File: src/rtl/glitch_pkg.sv
// Shared constants for the glitch pulse generator: FSM encoding and config register selects.
package glitch_pkg;

    localparam int unsigned ST_W = 3;

    localparam logic [2:0] ST_IDLE  = 3'd0;
    localparam logic [2:0] ST_ARMED = 3'd1;
    localparam logic [2:0] ST_DELAY = 3'd2;
    localparam logic [2:0] ST_PULSE = 3'd3;
    localparam logic [2:0] ST_GAP   = 3'd4;
    localparam logic [2:0] ST_DONE  = 3'd5;

    localparam logic [1:0] SEL_DELAY = 2'd0;
    localparam logic [1:0] SEL_WIDTH = 2'd1;
    localparam logic [1:0] SEL_GAP   = 2'd2;
    localparam logic [1:0] SEL_COUNT = 2'd3;

    // Busy covers every state between arming and the end of the pulse train.
    function automatic logic is_busy(input logic [ST_W-1:0] st);
        return (st == ST_ARMED) || (st == ST_DELAY) || (st == ST_PULSE) || (st == ST_GAP);
    endfunction

endpackage

File: src/rtl/edge_sync.sv
// Multi-flop synchroniser for an asynchronous level followed by a registered rising-edge detector.
module edge_sync #(
    parameter int unsigned STAGES = 2
) (
    input  logic clk,
    input  logic rst,
    input  logic din,
    output logic rise
);

    logic [STAGES-1:0] sync_q;
    logic              prev_q;

    // STAGES must be at least 2 for metastability settling.
    always_ff @(posedge clk or posedge rst) begin
        if (rst) begin
            sync_q <= '0;
            prev_q <= 1'b0;
            rise   <= 1'b0;
        end else begin
            sync_q <= {sync_q[STAGES-2:0], din};
            prev_q <= sync_q[STAGES-1];
            rise   <= sync_q[STAGES-1] & ~prev_q;
        end
    end

endmodule

File: src/rtl/glitch_pulse_gen.sv
// Armed, trigger-started glitch pulse train generator: delay, then count pulses of width separated by gap.
module glitch_pulse_gen
    import glitch_pkg::*;
#(
    parameter int unsigned CNT_W       = 16,
    parameter int unsigned SYNC_STAGES = 2
) (
    input  logic             glitch_clk,
    input  logic             glitch_reset,
    input  logic             trigger,
    input  logic             arm,
    input  logic             abort,
    input  logic             cfg_we,
    input  logic [1:0]       cfg_sel,
    input  logic [CNT_W-1:0] cfg_data,
    output logic             glitch_out,
    output logic             busy,
    output logic             done,
    output logic             cfg_err
);

    logic [ST_W-1:0]  state_q, state_n;
    logic [CNT_W-1:0] cnt_q, cnt_n;
    logic [CNT_W-1:0] pls_q, pls_n;
    logic [CNT_W-1:0] cfg_delay, cfg_width, cfg_gap, cfg_count;
    logic             trig_rise;
    logic             cfg_open;
    logic             done_n;

    // Zero width/gap/count are treated as one.
    function automatic logic [CNT_W-1:0] max1(input logic [CNT_W-1:0] v);
        return (v == '0) ? CNT_W'(1) : v;
    endfunction

    edge_sync #(
        .STAGES (SYNC_STAGES)
    ) u_trig_sync (
        .clk  (glitch_clk),
        .rst  (glitch_reset),
        .din  (trigger),
        .rise (trig_rise)
    );

    assign cfg_open = (state_q == ST_IDLE) || (state_q == ST_DONE);

    // Configuration registers, writable only while no event is in flight.
    always_ff @(posedge glitch_clk or posedge glitch_reset) begin
        if (glitch_reset) begin
            cfg_delay <= '0;
            cfg_width <= CNT_W'(1);
            cfg_gap   <= CNT_W'(1);
            cfg_count <= CNT_W'(1);
            cfg_err   <= 1'b0;
        end else begin
            cfg_err <= cfg_we & ~cfg_open;
            if (cfg_we && cfg_open) begin
                case (cfg_sel)
                    SEL_DELAY: cfg_delay <= cfg_data;
                    SEL_WIDTH: cfg_width <= cfg_data;
                    SEL_GAP:   cfg_gap   <= cfg_data;
                    default:   cfg_count <= cfg_data;
                endcase
            end
        end
    end

    // State, counters and registered outputs.
    always_ff @(posedge glitch_clk or posedge glitch_reset) begin
        if (glitch_reset) begin
            state_q    <= ST_IDLE;
            cnt_q      <= '0;
            pls_q      <= '0;
            glitch_out <= 1'b0;
            busy       <= 1'b0;
            done       <= 1'b0;
        end else begin
            state_q    <= state_n;
            cnt_q      <= cnt_n;
            pls_q      <= pls_n;
            glitch_out <= (state_n == ST_PULSE);
            busy       <= is_busy(state_n);
            done       <= done_n;
        end
    end

    // Next-state logic; counters reload on every state entry and exit at one.
    always_comb begin
        state_n = state_q;
        cnt_n   = cnt_q;
        pls_n   = pls_q;
        done_n  = 1'b0;

        if (abort && is_busy(state_q)) begin
            state_n = ST_IDLE;
        end else begin
            case (state_q)
                ST_IDLE: begin
                    if (arm) state_n = ST_ARMED;
                end
                ST_ARMED: begin
                    if (trig_rise) begin
                        pls_n = max1(cfg_count);
                        if (cfg_delay == '0) begin
                            state_n = ST_PULSE;
                            cnt_n   = max1(cfg_width);
                        end else begin
                            state_n = ST_DELAY;
                            cnt_n   = cfg_delay;
                        end
                    end
                end
                ST_DELAY: begin
                    if (cnt_q == CNT_W'(1)) begin
                        state_n = ST_PULSE;
                        cnt_n   = max1(cfg_width);
                    end else begin
                        cnt_n = cnt_q - CNT_W'(1);
                    end
                end
                ST_PULSE: begin
                    if (cnt_q == CNT_W'(1)) begin
                        if (pls_q == CNT_W'(1)) begin
                            state_n = ST_DONE;
                        end else begin
                            state_n = ST_GAP;
                            cnt_n   = max1(cfg_gap);
                            pls_n   = pls_q - CNT_W'(1);
                        end
                    end else begin
                        cnt_n = cnt_q - CNT_W'(1);
                    end
                end
                ST_GAP: begin
                    if (cnt_q == CNT_W'(1)) begin
                        state_n = ST_PULSE;
                        cnt_n   = max1(cfg_width);
                    end else begin
                        cnt_n = cnt_q - CNT_W'(1);
                    end
                end
                ST_DONE: begin
                    state_n = ST_IDLE;
                    done_n  = 1'b1;
                end
                default: begin
                    state_n = ST_IDLE;
                end
            endcase
        end
    end

endmodule

File: config.mk
export PLATFORM = ihp-sg13g2
export DESIGN_NAME = glitch_pulse_gen
export DESIGN_NICKNAME = d
export VERILOG_FILES = /design/src/rtl/glitch_pkg.sv /design/src/rtl/edge_sync.sv /design/src/rtl/glitch_pulse_gen.sv
export SDC_FILE = /design/constraint.sdc
export NUM_CORES = 1
export LEC_CHECK = 0
export BUFFER_PORTS_ARGS = -buffer_cell sg13g2_buf_4
export CAP_MARGIN = 30
export CORE_MARGIN = 20
export CORE_UTILIZATION = 45
export DETAILED_ROUTE_END_ITERATION = 8
export HOLD_SLACK_MARGIN = 0.1
export SLEW_MARGIN = 15
export SYNTH_ARGS = -nofsm -noshare
export SYNTH_HDL_FRONTEND = slang
export SYNTH_SLANG_ARGS = --single-unit
File: constraint.sdc
create_clock -name glitch_clk -period 2.9 [get_ports glitch_clk]
set_input_delay 0.29 -clock glitch_clk [delete_from_list [all_inputs] [get_ports glitch_clk]]
set_output_delay 0.29 -clock glitch_clk [all_outputs]
set_load 0.05 [all_outputs]
== Word level (Yosys, flattened, before mapping) ==
Cells that the tools add are included.

* Bits of input ports: 24
* Bits in read-only memories: 0
* Output and inout bits: 4
* Bits in writable memories: 0
* Memories kept: 0
* Word-level logic and storage cells: 87
* Flip-flop bits (word level): 107
* Bits in latches: 0

* Shifts and indexed selects: 0
* Reductions and logical operators: 25
* Order comparisons: 0
* Mux-type cells: 23
* $mul: 0
* Add/subtract/negate cells: 2
* Equal/unequal tests: 17
* Div/mod/pow operators: 0
* Bitwise gates (word level): 6

{| class="wikitable"
|+ Operators with widths
! operator !! number
|-
| two-way mux 16 bit || 11
|-
| zero test 16 bit || 4
|-
| one-hot mux 16 bit (3 select lines) || 1
|-
| equality test 16 x 1 -> 1 bit, second input constant || 2
|-
| one-hot mux 16 bit (2 select lines) || 1
|-
| subtractor 16 x 1 -> 16 bit, second input constant || 2
|-
| two-way mux 3 bit || 5
|-
| equality test 3 x 2 -> 1 bit, second input constant || 4
|-
| one-hot mux 3 bit (4 select lines) || 1
|-
| equality test 3 bit, second input constant || 3
|-
| AND reduction 2 bit || 4
|-
| logical OR 1 bit || 7
|-
| equality test 3 x 1 -> 1 bit, second input constant || 2
|-
| AND reduction 5 bit || 1
|-
| two-way mux 1 bit || 4
|-
| != test 2 x 1 -> 1 bit, second input constant || 2
|-
| NOT 1 bit || 4
|-
| AND reduction 4 bit || 1
|-
| zero test 3 bit || 1
|-
| != test 3 bit, second input constant || 1
|-
| nonzero test 3 bit || 1
|-
| OR reduction 3 bit || 1
|-
| AND 1 bit || 2
|-
| equality test 2 x 1 -> 1 bit, second input constant || 1
|-
| other kinds (6) || 7
|}

== Depth between registers and ports, before layout ==
Gate-level depths: netlist (run 1).

* Depth after elaboration: 10
* Depth in mapped cells: 10
* Depth with buffers taken out: 6

== Hierarchy ==
A second synthesis (run 1) with hierarchy kept.

* Cells, all modules: 523
* Area, all modules: 9,828.1 µm²

{| class="wikitable"
|+ By module, submodules not included
! module !! instances !! cells an instance !! area an instance (µm²) !! sequential area each (µm²)
|-
| glitch_pulse_gen || 1 || 517 || 9,614.0 || 5,045.8
|-
| edge_sync || 1 || 6 || 214.1 || 196.0
|}

== Worst setup path after synthesis (run 1) ==
No wires, ideal clock.

* Path type: register to register
* Start point: reg cnt_q[6]
* End point: reg cnt_q[1]
* Required time: 2.782 ns
* Cell stages (with the launch flop): 10
* Slack: 1.359 ns
* Path buffers: 3
* Library setup time: 0.118 ns
* Period minus slack after synthesis: 1.541 ns
* Arrival: 1.423 ns
* Path through: dfrbpq_1 -> or4_1 -> or4_1 -> buf_2 -> mux2_1 -> buf_2 -> a21oi_2 -> a21o_2 -> buf_8 -> mux2_1

* Cells in the longest elaborated chain, start to end: 3
* Elaborated cells between the ends (all ways): 6
* Those cells by class: 2 x eq/ne; 3 x mux; 1 x reduce/logical

{| class="wikitable"
|+ Ends and longest elaborated chain
! what !! line !! source
|-
| from (decl) || glitch_pulse_gen.sv:23 || <nowiki>logic [CNT_W-1:0] cnt_q, cnt_n;</nowiki>
|-
| from (signal assigned) || glitch_pulse_gen.sv:78 || <nowiki>cnt_q <= cnt_n;</nowiki>
|-
| equality test 16 x 1 -> 1 bit * || glitch_pulse_gen.sv:113, glitch_pulse_gen.sv:121, glitch_pulse_gen.sv:134 ||
|-
| != test 3 bit (no line) (tied with other cells) || -- ||
|-
| AND reduction 4 bit (no line) / one-hot mux 16 bit (3 select lines) (equally long branches) || -- ||
|}

Every way passes the cells marked *; elsewhere a longest branch is shown, timed or not.
A chain may end at the register's enable or synchronous reset.

== Worst setup path after layout (run 1) ==
* Start point: reg cnt_q[6]
* End point: reg cnt_q[6]

* Cells in the longest elaborated chain, start to end: 3
* Elaborated cells between the ends (all ways): 7
* Those cells by class: 1 x add/sub; 2 x eq/ne; 3 x mux; 1 x reduce/logical

{| class="wikitable"
|+ Ends and longest elaborated chain
! what !! line !! source
|-
| subtractor 16 x 1 -> 16 bit / equality test 16 x 1 -> 1 bit (equally long branches) || -- ||
|-
| two-way mux 16 bit (tied with other cells) || glitch_pulse_gen.sv:121 || <nowiki>if (cnt_q == CNT_W'(1)) begin</nowiki>
|-
| one-hot mux 16 bit (3 select lines) / AND reduction 4 bit (equally long branches) || -- ||
|}

Parallel ways exist; a longest one is shown, timed or not.

==> results of run 1 <==
-- final cells by class --
cell class | count | area (um2) | share of cell area, %
Sequential cell | 107 | 5240 | 45.0
Multi-Input combinational cell | 392 | 4610 | 39.6
Clock inverter | 5 | 27.2 | 0.234
Timing Repair Buffer | 82 | 800 | 6.87
Inverter | 39 | 214 | 1.84
Clock buffer | 17 | 749 | 6.44
-- registers in the layout, indices dropped and copies added, names as in the netlist --
register            count
state_q                 3
pls_q                  16
cfg_width              16
done                    1
cfg_delay              16
u_trig_sync.prev_q      1
glitch_out              1
busy                    1
cfg_count              16
cnt_q                  16
u_trig_sync.sync_q      2
u_trig_sync.rise        1
cfg_err                 1
cfg_gap                16
-- critical path: cells and delay by family, from the launching register on --
kind / cells / cell delay [ns]
flops: 1 / 0.22
mux: 1 / 0.20
compound gates: 2 / 0.38
simple gates: 3 / 0.89
buf+inv: 1 / 0.19
-- synth_stat cells (6+ instances only) --
cell type / n / area [um2]
nor2b_1: 9 / 81.6
nand4_1: 7 / 76.2
buf_1: 29 / 210
and2_1: 7 / 63.5
nor3_1: 22 / 200
o21ai_1: 52 / 472
a22oi_1: 15 / 163
mux2_1: 71 / 1290
nand3b_1: 6 / 76.2
nor4_1: 34 / 370
dfrbpq_1: 107 / 5240
buf_2: 18 / 163
nand2b_1: 10 / 90.7
or4_1: 11 / 160
a21oi_1: 28 / 254
nand3_1: 13 / 118
inv_1: 38 / 207
nor2_1: 29 / 210
nand2_1: 20 / 145
a221oi_1: 31 / 450
-- metrics by stage --
step                utilization, %  power (mW)  worst slack, ns  hold slack [ns]
finish                        51.9        5.98            0.904            0.161
global route                  51.9        6.26            0.783            0.131
detailed placement            48.4        4.70            0.952            0.188
floorplan                        -        4.27            0.564            0.184
CTS                           51.9        5.98            0.944            0.146
global placement              48.4        4.68             1.03            0.186
-- where the power goes --
part           internal, mW  switching [mW]  total [mW]
Sequential             2.91           0.458        3.37
Clock                 0.831           0.430        1.26
Combinational         0.626           0.718        1.34
-- cells by family after synthesis --
family                 Yosys count  share of synthesized area [%]
multiplexers                    71                           12.3
buffers and inverters           89                           6.10
XOR/XNOR                         3                          0.415
AND/OR/NAND/NOR                183                           17.3
flip-flops                     107                           50.0
AO/OA/AOI/OAI                  135                           13.9
-- final timing paths --
kind / startpoint / endpoint / slack, ns / depth (start not counted)
setup / recovery: cnt_q[6] / cnt_q[6] / 0.90 / 7
hold / removal: abort / state_q[2] / 0.16 / 2
setup reg to reg: cnt_q[6] / cnt_q[6] / 0.90 / 7
hold reg to reg: u_trig_sync.sync_q[0] / u_trig_sync.sync_q[1] / 0.19 / 0
max in group asynchronous: glitch_reset / cnt_q[11] / 1.97 / 4
min in group asynchronous: glitch_reset / pls_q[0] / 0.37 / 2
-- metal layers --
layer / GRT usage [%] / wire [um] / up-vias
Metal2: 19.3 / 10300 / 2318
Metal1: - / - / 2348
Metal5: 0 / 8 / -
Metal3: 13.6 / 10200 / 197
Metal4: 0.291 / 1290 / 4
==> flow_summary_export.csv, run 1 <==
group,metric,value,unit
floorplanning,rows,39,
yosys,ys.warnings.count,1,
yosys,ys_seq_elements,107,
critical_path,slowest_delay,0.35,ns
final_layout,drive_gt1_share,8.72,%
placement,gp_congestion,0.499,
run,cap_violations,0,
detailed_routing,drt_iter0_drc,365,
yosys,syn_inst,588,
floorplanning,initial_core_util,46.8,%
clock_tree,root_buffer,"buf_8",
timing,setup_viol,0,
yosys,yosys.cell_types.count,34,
detailed_routing,dr.pass1.iters,5,
pwr,cellPowerDensity,513,nW/um2
floorplanning,die_area,37100,um2
yosys,synth_nets,612,
worst_hold_path,hold_class,"input port to flip-flop",
global_routing,antenna_found_initial,0,
timing,fmax,0.501,GHz
floorplanning,fp.dieW,193,um
detailed_routing,wl_per_cell,33.8,um
final_layout,areaGrowthSynthToFinish,11.0,%
clock_tree,post_cts_resized,0,
final_layout,fin_cells,642,
yosys,ys.flop_type,"dfrbpq_1",
clock_tree,clockBufferDepth,2,
timing,min_period_over_period,68.8,%
critical_path,end_kind,"flip-flop",
timing,tightest_slew,0.665,ns
clock_tree,h-tree-depth,4,
critical_path,cp.required,3.08,ns
critical_path,cpMaxStageDelayCell,"nor4_2",
critical_path,cp-start-kind,"flip-flop",
placement,place_inst,619,
yosys,synth-seq-area-share,50.0,%
placement,portBuffers,27,
detailed_routing,drc,0,
pwr,ir_drop,0.00456,V
clock_tree,cts.sinks,107,
timing,fanout_violations,1,
yosys,avgSynthCellArea,17.8,um2
floorplanning,taps,0,
floorplanning,die-height,193,um
timing,slew_violations,0,
detailed_routing,num_vias,4867,
detailed_routing,routed_wl,21700,um
global_routing,grt_first_pass_wirelength,34100,um
timing,finalCriticalPeriod,2.00,ns
yosys,syn_area,10500,um2
timing,fin_tns_setup,0,ns
final_layout,final_common_cell,"dfrbpq_1",
timing,hold_viol,0,
final_layout,antenna_cells,0,
final_layout,design_area,11600,um2
clock_tree,cts_tree,"built",
critical_path,crit_type,"flip-flop to flip-flop",
clock_tree,path_clk_slew,0.03,ns
timing,rsz0062_at_grt,"no",
pwr,p_leak,744,nW
global_routing,overflow,0,
detailed_routing,drtAntennaViolNets,0,
clock_tree,numCtsBuffers,17,
global_routing,grt_pass1_vias,4954,
placement,place_hpwl,16800,um
detailed_routing,vias_per_cell,7.58,
timing,slew_headroom,73.5,%
floorplanning,io_pins,28,
placement,placed_area,10900,um2
critical_path,crit_top_cell,"nor4_2",
timing,fin_skew,0.00939,ns
critical_path,cp.arrival,2.18,ns
clock_tree,cts_setup_buffers,0,
final_layout,final_cell_mix,"dfrbpq_1, mux2_1, buf_1, o21ai_1, inv_1",
outcome,status,"complete, but fails checks",
final_layout,nFillCells,1245,
outcome,violations,"max-fanout violations",
final_layout,nNetsFinal,663,
global_routing,grt_usage,8.14,%
floorplanning,core,22400,um2
global_routing,grt_max_degree,17,
clock_tree,clk_latency,0.30,ns
critical_path,path_cells,"or4_1 -> nor4_2 -> a21oi_2 -> nor4_2 -> a21o_2 -> buf_1 -> mux2_1",
clock_tree,postCtsHoldBufs,1,
critical_path,cp_max_fo,7,
Note: power is estimated with default switching activity, not from simulation.
==> inputs of run 2 (changes only) <==
Clock period 2.9 ns to 2 ns, I/O delays scaled along.
==> run 2 against run 1 <==
The flow still finishes with violations (max-fanout violations). Fmax is 9.1% higher. First-iteration DRC count is 23% lower. Critical endpoint is now cnt_q[2]. Global-route usage is 0.14 points lower. Wire length is 0.83% lower. Die area stayed put. Clock-buffer cell count stayed put.
==> flow_summary_export.csv, run 2 (synthesis results as in run 1) <==
group,metric,value,unit
timing,rsz0062_at_grt,"no",
final_layout,nFillCells,1195,
detailed_routing,dr.pass1.iters,4,
global_routing,grt_max_degree,17,
timing,fanout_violations,1,
pwr,p_seq_share,56.1,%
timing,slew_headroom,82.6,%
detailed_routing,route.metal4.wl,1030,um
timing,hold_viol,0,
final_layout,final_cell_mix,"dfrbpq_1, mux2_1, buf_1, o21ai_1, inv_1",
clock_tree,clk_latency,0.30,ns
timing,holdWs,0.165,ns
detailed_routing,vias_per_cell,7.23,
timing,fin_skew,0.00394,ns
run,cap_violations,0,
critical_path,cp.arrival,2.00,ns
final_layout,final_common_cell,"dfrbpq_1",
detailed_routing,num_vias,4861,
pwr,power.net_switching,2.31,mW
timing,fin_tns_setup,0,ns
global_routing,grt_pass1_vias,5007,
placement,place_inst,631,
global_routing,grt_first_pass_wirelength,33800,um
pwr,p_clk_share,20.8,%
global_routing,grt_usage,8.00,%
critical_path,cpMaxStageDelayCell,"or4_1",
outcome,status,"complete, but fails checks",
floorplanning,core,22400,um2
clock_tree,cts_tree,"built",
critical_path,crit_type,"flip-flop to flip-flop",
critical_path,cp.required,2.18,ns
timing,min_period_over_period,91.5,%
clock_tree,path_clk_slew,0.03,ns
detailed_routing,routedLengthmetal2,10700,um
floorplanning,rows,39,
clock_tree,h-tree-depth,4,
placement,place_hpwl,17100,um
critical_path,cp_top_family,"simple AND/OR/NAND/NOR gates",
critical_path,path_cells,"or4_1 -> or4_1 -> mux2_1 -> a21oi_2 -> a21o_2 -> buf_2 -> mux2_1",
placement,gp_congestion,0.502,
critical_path,slowest_delay,0.31,ns
floorplanning,taps,0,
placement,portBuffers,27,
floorplanning,io_pins,28,
critical_path,crit_buf_inv,1,
detailed_routing,wl_metal3,9760,um
critical_path,cp-start-kind,"flip-flop",
detailed_routing,routed_wl,21500,um
floorplanning,fp.dieW,193,um
clock_tree,clockBufferDepth,2,
worst_hold_path,hold_class,"input port to asynchronous set/reset pin",
detailed_routing,drt_iter0_drc,282,
detailed_routing,wl_per_cell,32.0,um
timing,finalCriticalPeriod,1.83,ns
floorplanning,initial_core_util,46.8,%
outcome,violations,"max-fanout violations",
timing,setup_viol,0,
final_layout,areaGrowthSynthToFinish,14.8,%
clock_tree,cts.sinks,107,
global_routing,overflow,0,
detailed_routing,drtAntennaViolNets,0,
pwr,ir_drop,0.00926,V
pwr,p_int,6.37,mW
critical_path,cp_max_fo,8,
placement,place_ws,0.187,ns
pwr,combinationalPowerShare,23.0,%
global_routing,antenna_found_initial,0,
pwr,p_leak,730,nW
detailed_routing,drc,0,
final_layout,drive_gt1_share,9.52,%
timing,slew_violations,0,
final_layout,fin_cells,672,
floorplanning,die_area,37100,um2
pwr,switching_share,26.6,%
critical_path,end_kind,"flip-flop",
final_layout,nNetsFinal,693,
timing,timing.final.ws_setup,0.171,ns
timing,fmax,0.547,GHz
final_layout,antenna_cells,0,
clock_tree,root_buffer,"buf_8",
timing,tightest_slew,0.436,ns
pwr,cellPowerDensity,721,nW/um2
floorplanning,die-height,193,um
clock_tree,numCtsBuffers,17,
run 2: cell types whose count changed in the layout (fill, tap and decap cells not counted):
cell,before,now
nor4_2,4,5
inv_2,1,2
buf_2,0,6
dlygate4sd3_1,1,19
nor4_1,34,33
buf_1,54,60
inv_1,43,42
run 2: worst paths after layout:
kind,startpoint,slack [ns],to,depth (start not counted)
hold / removal,glitch_reset,0.16,cfg_delay[3],2
min in group glitch_clk,u_trig_sync.sync_q[0],0.19,u_trig_sync.sync_q[1],0
max in group asynchronous,glitch_reset,1.28,cnt_q[7],4
hold reg to reg,u_trig_sync.sync_q[0],0.19,u_trig_sync.sync_q[1],0
setup reg to reg,cnt_q[6],0.17,cnt_q[2],7
setup / recovery,cnt_q[6],0.17,cnt_q[2],7
run 2: power by group through the flow:
stage	clock network (mW)	logic (mW)	registers, mW
after global routing	1.91	2.20	4.98
after floorplan	0	1.57	4.61
after CTS	1.84	1.97	4.88
after global placement	0	1.92	4.87
final	1.81	2.00	4.87
after detailed placement	0	1.94	4.90
run 2: layout make-up:
| type | count | area [um2] | area share [%] |
|---|---|---|---|
| Clock buffer | 17 | 749 | 6.22 |
| Clock inverter | 5 | 27.2 | 0.226 |
| Inverter | 39 | 216 | 1.79 |
| Multi-Input combinational cell | 392 | 4620 | 38.4 |
| Sequential cell | 107 | 5240 | 43.5 |
| Timing Repair Buffer | 112 | 1190 | 9.89 |
run 2: routing by layer:
| metal | global-route usage (%) | share of wire, % |
|---|---|---|
| Metal2 | 19.3 | 50 |
| Metal3 | 13.3 | 45 |
| Metal4 | 0.0727 | 4.8 |
| Metal5 | 0 | 0.25 |
run 2: repair_timing:
action	in CTS	in global routing
setup buffers	0	0
endpoints found under the setup margin	0	2
gates resized for setup	0	1
endpoints found under the hold margin	21	15
hold buffers	10	9
run 2: stage by stage:
step | instance area [um2] | util (%) | power (mW)
floorplan | 10500 | - | 6.18
global placement | 10900 | 48.8 | 6.79
detailed placement | 10900 | 48.8 | 6.84
CTS | 11900 | 53.0 | 8.69
global route | 12000 | 53.7 | 9.09
finish | 12000 | 53.7 | 8.68
==> inputs of run 3 (changes only) <==
Settings changed: BUFFER_PORTS_ARGS -buffer_cell sg13g2_buf_4 to -buffer_cell sg13g2_buf_2, PLACE_DENSITY set to 0.66.
Clock period 2 ns to 1.5 ns, I/O delays scaled along.
==> run 3 against run 2 <==
The flow finishes with violations (max-fanout violations, negative setup slack). Fmax rose by 15%. Die area unchanged. Flip-flop and latch count unchanged. Largest power group unchanged. Worst hold slack got worse by 0.0038 ns. Register-to-register slack lost 0.26 ns. Clock skew increased by 0.0018 ns. Utilization up 3.8 points. Clock-buffer cell count stayed put. Combinational power is 63% higher. First-iteration DRC count rose by 26%. Sequential power rose by 32%. Highest routed layer unchanged.
==> flow_summary_export.csv, run 3 (synthesis results as in run 1) <==
group,metric,value,unit
detailed_routing,drc,0,
pwr,ir_drop,0.0172,V
run,cap_violations,0,
timing,finalCriticalPeriod,1.59,ns
pwr,cellPowerDensity,938,nW/um2
worst_hold_path,worstHoldStart,"abort",
timing,tightest_slew,0.235,ns
critical_path,regToRegStartpoint,"cnt_q[11]",
clock_tree,numCtsBuffers,17,
detailed_routing,num_vias,5310,
final_layout,fin_util,57.5,%
final_layout,nNetsFinal,771,
global_routing,grt_pass1_vias,5233,
global_routing,grt_usage,8.40,%
critical_path,reg2reg_to,"cnt_q[6]",
critical_path,cp_max_fo,8,
clock_tree,clockBufferDepth,2,
critical_path,reg2reg_depth,9,
placement,portBuffers,27,
placement,place_ws,-0.0321,ns
final_layout,design_area,12900,um2
global_routing,grt_first_pass_wirelength,35300,um
worst_hold_path,hold_class,"input port to flip-flop",
critical_path,cp.arrival,1.77,ns
timing,setup_viol,17,
detailed_routing,drt_iter0_drc,355,
timing,fin_skew,0.00571,ns
clock_tree,path_clk_slew,0.03,ns
timing,rsz0062_at_grt,"yes",
timing,fmax,0.629,GHz
detailed_routing,drtAntennaViolNets,0,
outcome,status,"complete, but fails checks",
clock_tree,root_buffer,"buf_8",
pwr,p_leak,692,nW
detailed_routing,dr.pass1.iters,5,
floorplanning,initial_core_util,46.8,%
timing,timing.final.ws_setup,-0.0892,ns
placement,gp_congestion,0.544,
global_routing,overflow,0,
timing,hold_viol,0,
outcome,violations,"max-fanout violations, negative setup slack",
timing,min_period_over_period,106,%
critical_path,crit_type,"flip-flop to flip-flop",
final_layout,final_common_cell,"dfrbpq_1",
critical_path,end_kind,"flip-flop",
global_routing,antenna_found_initial,0,
critical_path,cp.required,1.68,ns
critical_path,cp-start-kind,"flip-flop",
final_layout,areaGrowthSynthToFinish,23.0,%
floorplanning,core,22400,um2
placement,placed_area,11400,um2
critical_path,r2r_setup_slack,-0.09,ns
detailed_routing,route.metal4.wl,1250,um
floorplanning,die_area,37100,um2
final_layout,nFillCells,1154,
worst_hold_path,hold_depth,3,
final_layout,final_cell_mix,"dfrbpq_1, buf_1, mux2_1, o21ai_1, buf_2",
floorplanning,taps,0,
clock_tree,cts.sinks,107,
timing,holdWs,0.161,ns
worst_hold_path,min_to,"state_q[1]",
placement,place_hpwl,17900,um
detailed_routing,wl_metal3,10600,um
floorplanning,die-height,193,um
detailed_routing,routedLengthmetal2,11200,um
floorplanning,rows,39,
timing,slew_violations,0,
global_routing,grt_max_degree,17,
floorplanning,fp.dieW,193,um
timing,slew_headroom,90.6,%
clock_tree,h-tree-depth,4,
floorplanning,io_pins,28,
detailed_routing,routed_wl,23100,um
clock_tree,clk_latency,0.30,ns
clock_tree,cts_tree,"built",
final_layout,drive_gt1_share,15.3,%
detailed_routing,wl_per_cell,30.8,um
timing,fanout_violations,1,
detailed_routing,vias_per_cell,7.08,
final_layout,antenna_cells,0,
run 3: report_power, final:
part           switching [mW]  internal (mW)
clock                   0.830           1.61
sequential              0.770           5.63
combinational            1.69           1.56
run 3: cell type report:
| type | count | area (um2) | share of cell area (%) |
|---|---|---|---|
| clock buffer | 17 | 749 | 5.81 |
| clock inverter | 5 | 27.2 | 0.211 |
| inverter | 39 | 216 | 1.67 |
| multi-input combinational | 392 | 4700 | 36.4 |
| sequential | 107 | 5250 | 40.7 |
| timing repair buffer | 190 | 1970 | 15.2 |
run 3: through the flow:
stage / TNS (ns) / std cells / power, mW
3_5_place_dp: -0.0475 / 694 / 9.36
4_1_cts: -0.290 / 739 / 11.9
3_3_place_gp: 0 / 694 / 9.27
2_1_floorplan: 0 / 588 / 8.26
5_1_grt: -2.48 / 750 / 12.6
6_report: -0.868 / 750 / 12.1
run 3: worst max path at each step:
| stage | startpoint | end | slack (ns) | cells past startpoint |
|---|---|---|---|---|
| after floorplan | cnt_q[11] | cnt_q[1] | 0.008 | 9 |
| after global placement | cnt_q[11] | pls_q[0] | 0.01 | 9 |
| after detailed placement | cnt_q[11] | cnt_q[12] | -0.03 | 9 |
| after CTS | cnt_q[11] | cnt_q[1] | -0.04 | 8 |
| after global routing | cnt_q[11] | cnt_q[0] | -0.14 | 9 |
| final | cnt_q[11] | cnt_q[6] | -0.09 | 9 |
run 3: repair_timing:
action                     in CTS  in global routing
gates resized for setup         5                 33
setup endpoints to repair      17                 80
hold buffers                   18                  0
setup buffers                   5                 14
pin swaps                       3                 25
hold endpoints to repair       66                  0
run 3: critical path, cell delays in order, from the launching register on:
cell	delay [ns]
dfrbpq_1	0.18
or4_1	0.23
buf_1	0.08
nor4_2	0.18
nand3_1	0.19
buf_1	0.12
a21oi_2	0.08
a21o_2	0.15
buf_8	0.10
mux2_1	0.15
run 3: metal layers:
layer / vias to the layer above / part of all wire, % / global-route usage (%)
Metal1: 2576 / - / -
Metal3: 239 / 46 / 13.7
Metal4: 4 / 5.4 / 0.121
Metal2: 2491 / 49 / 20.5
Metal5: - / 0.030 / 0
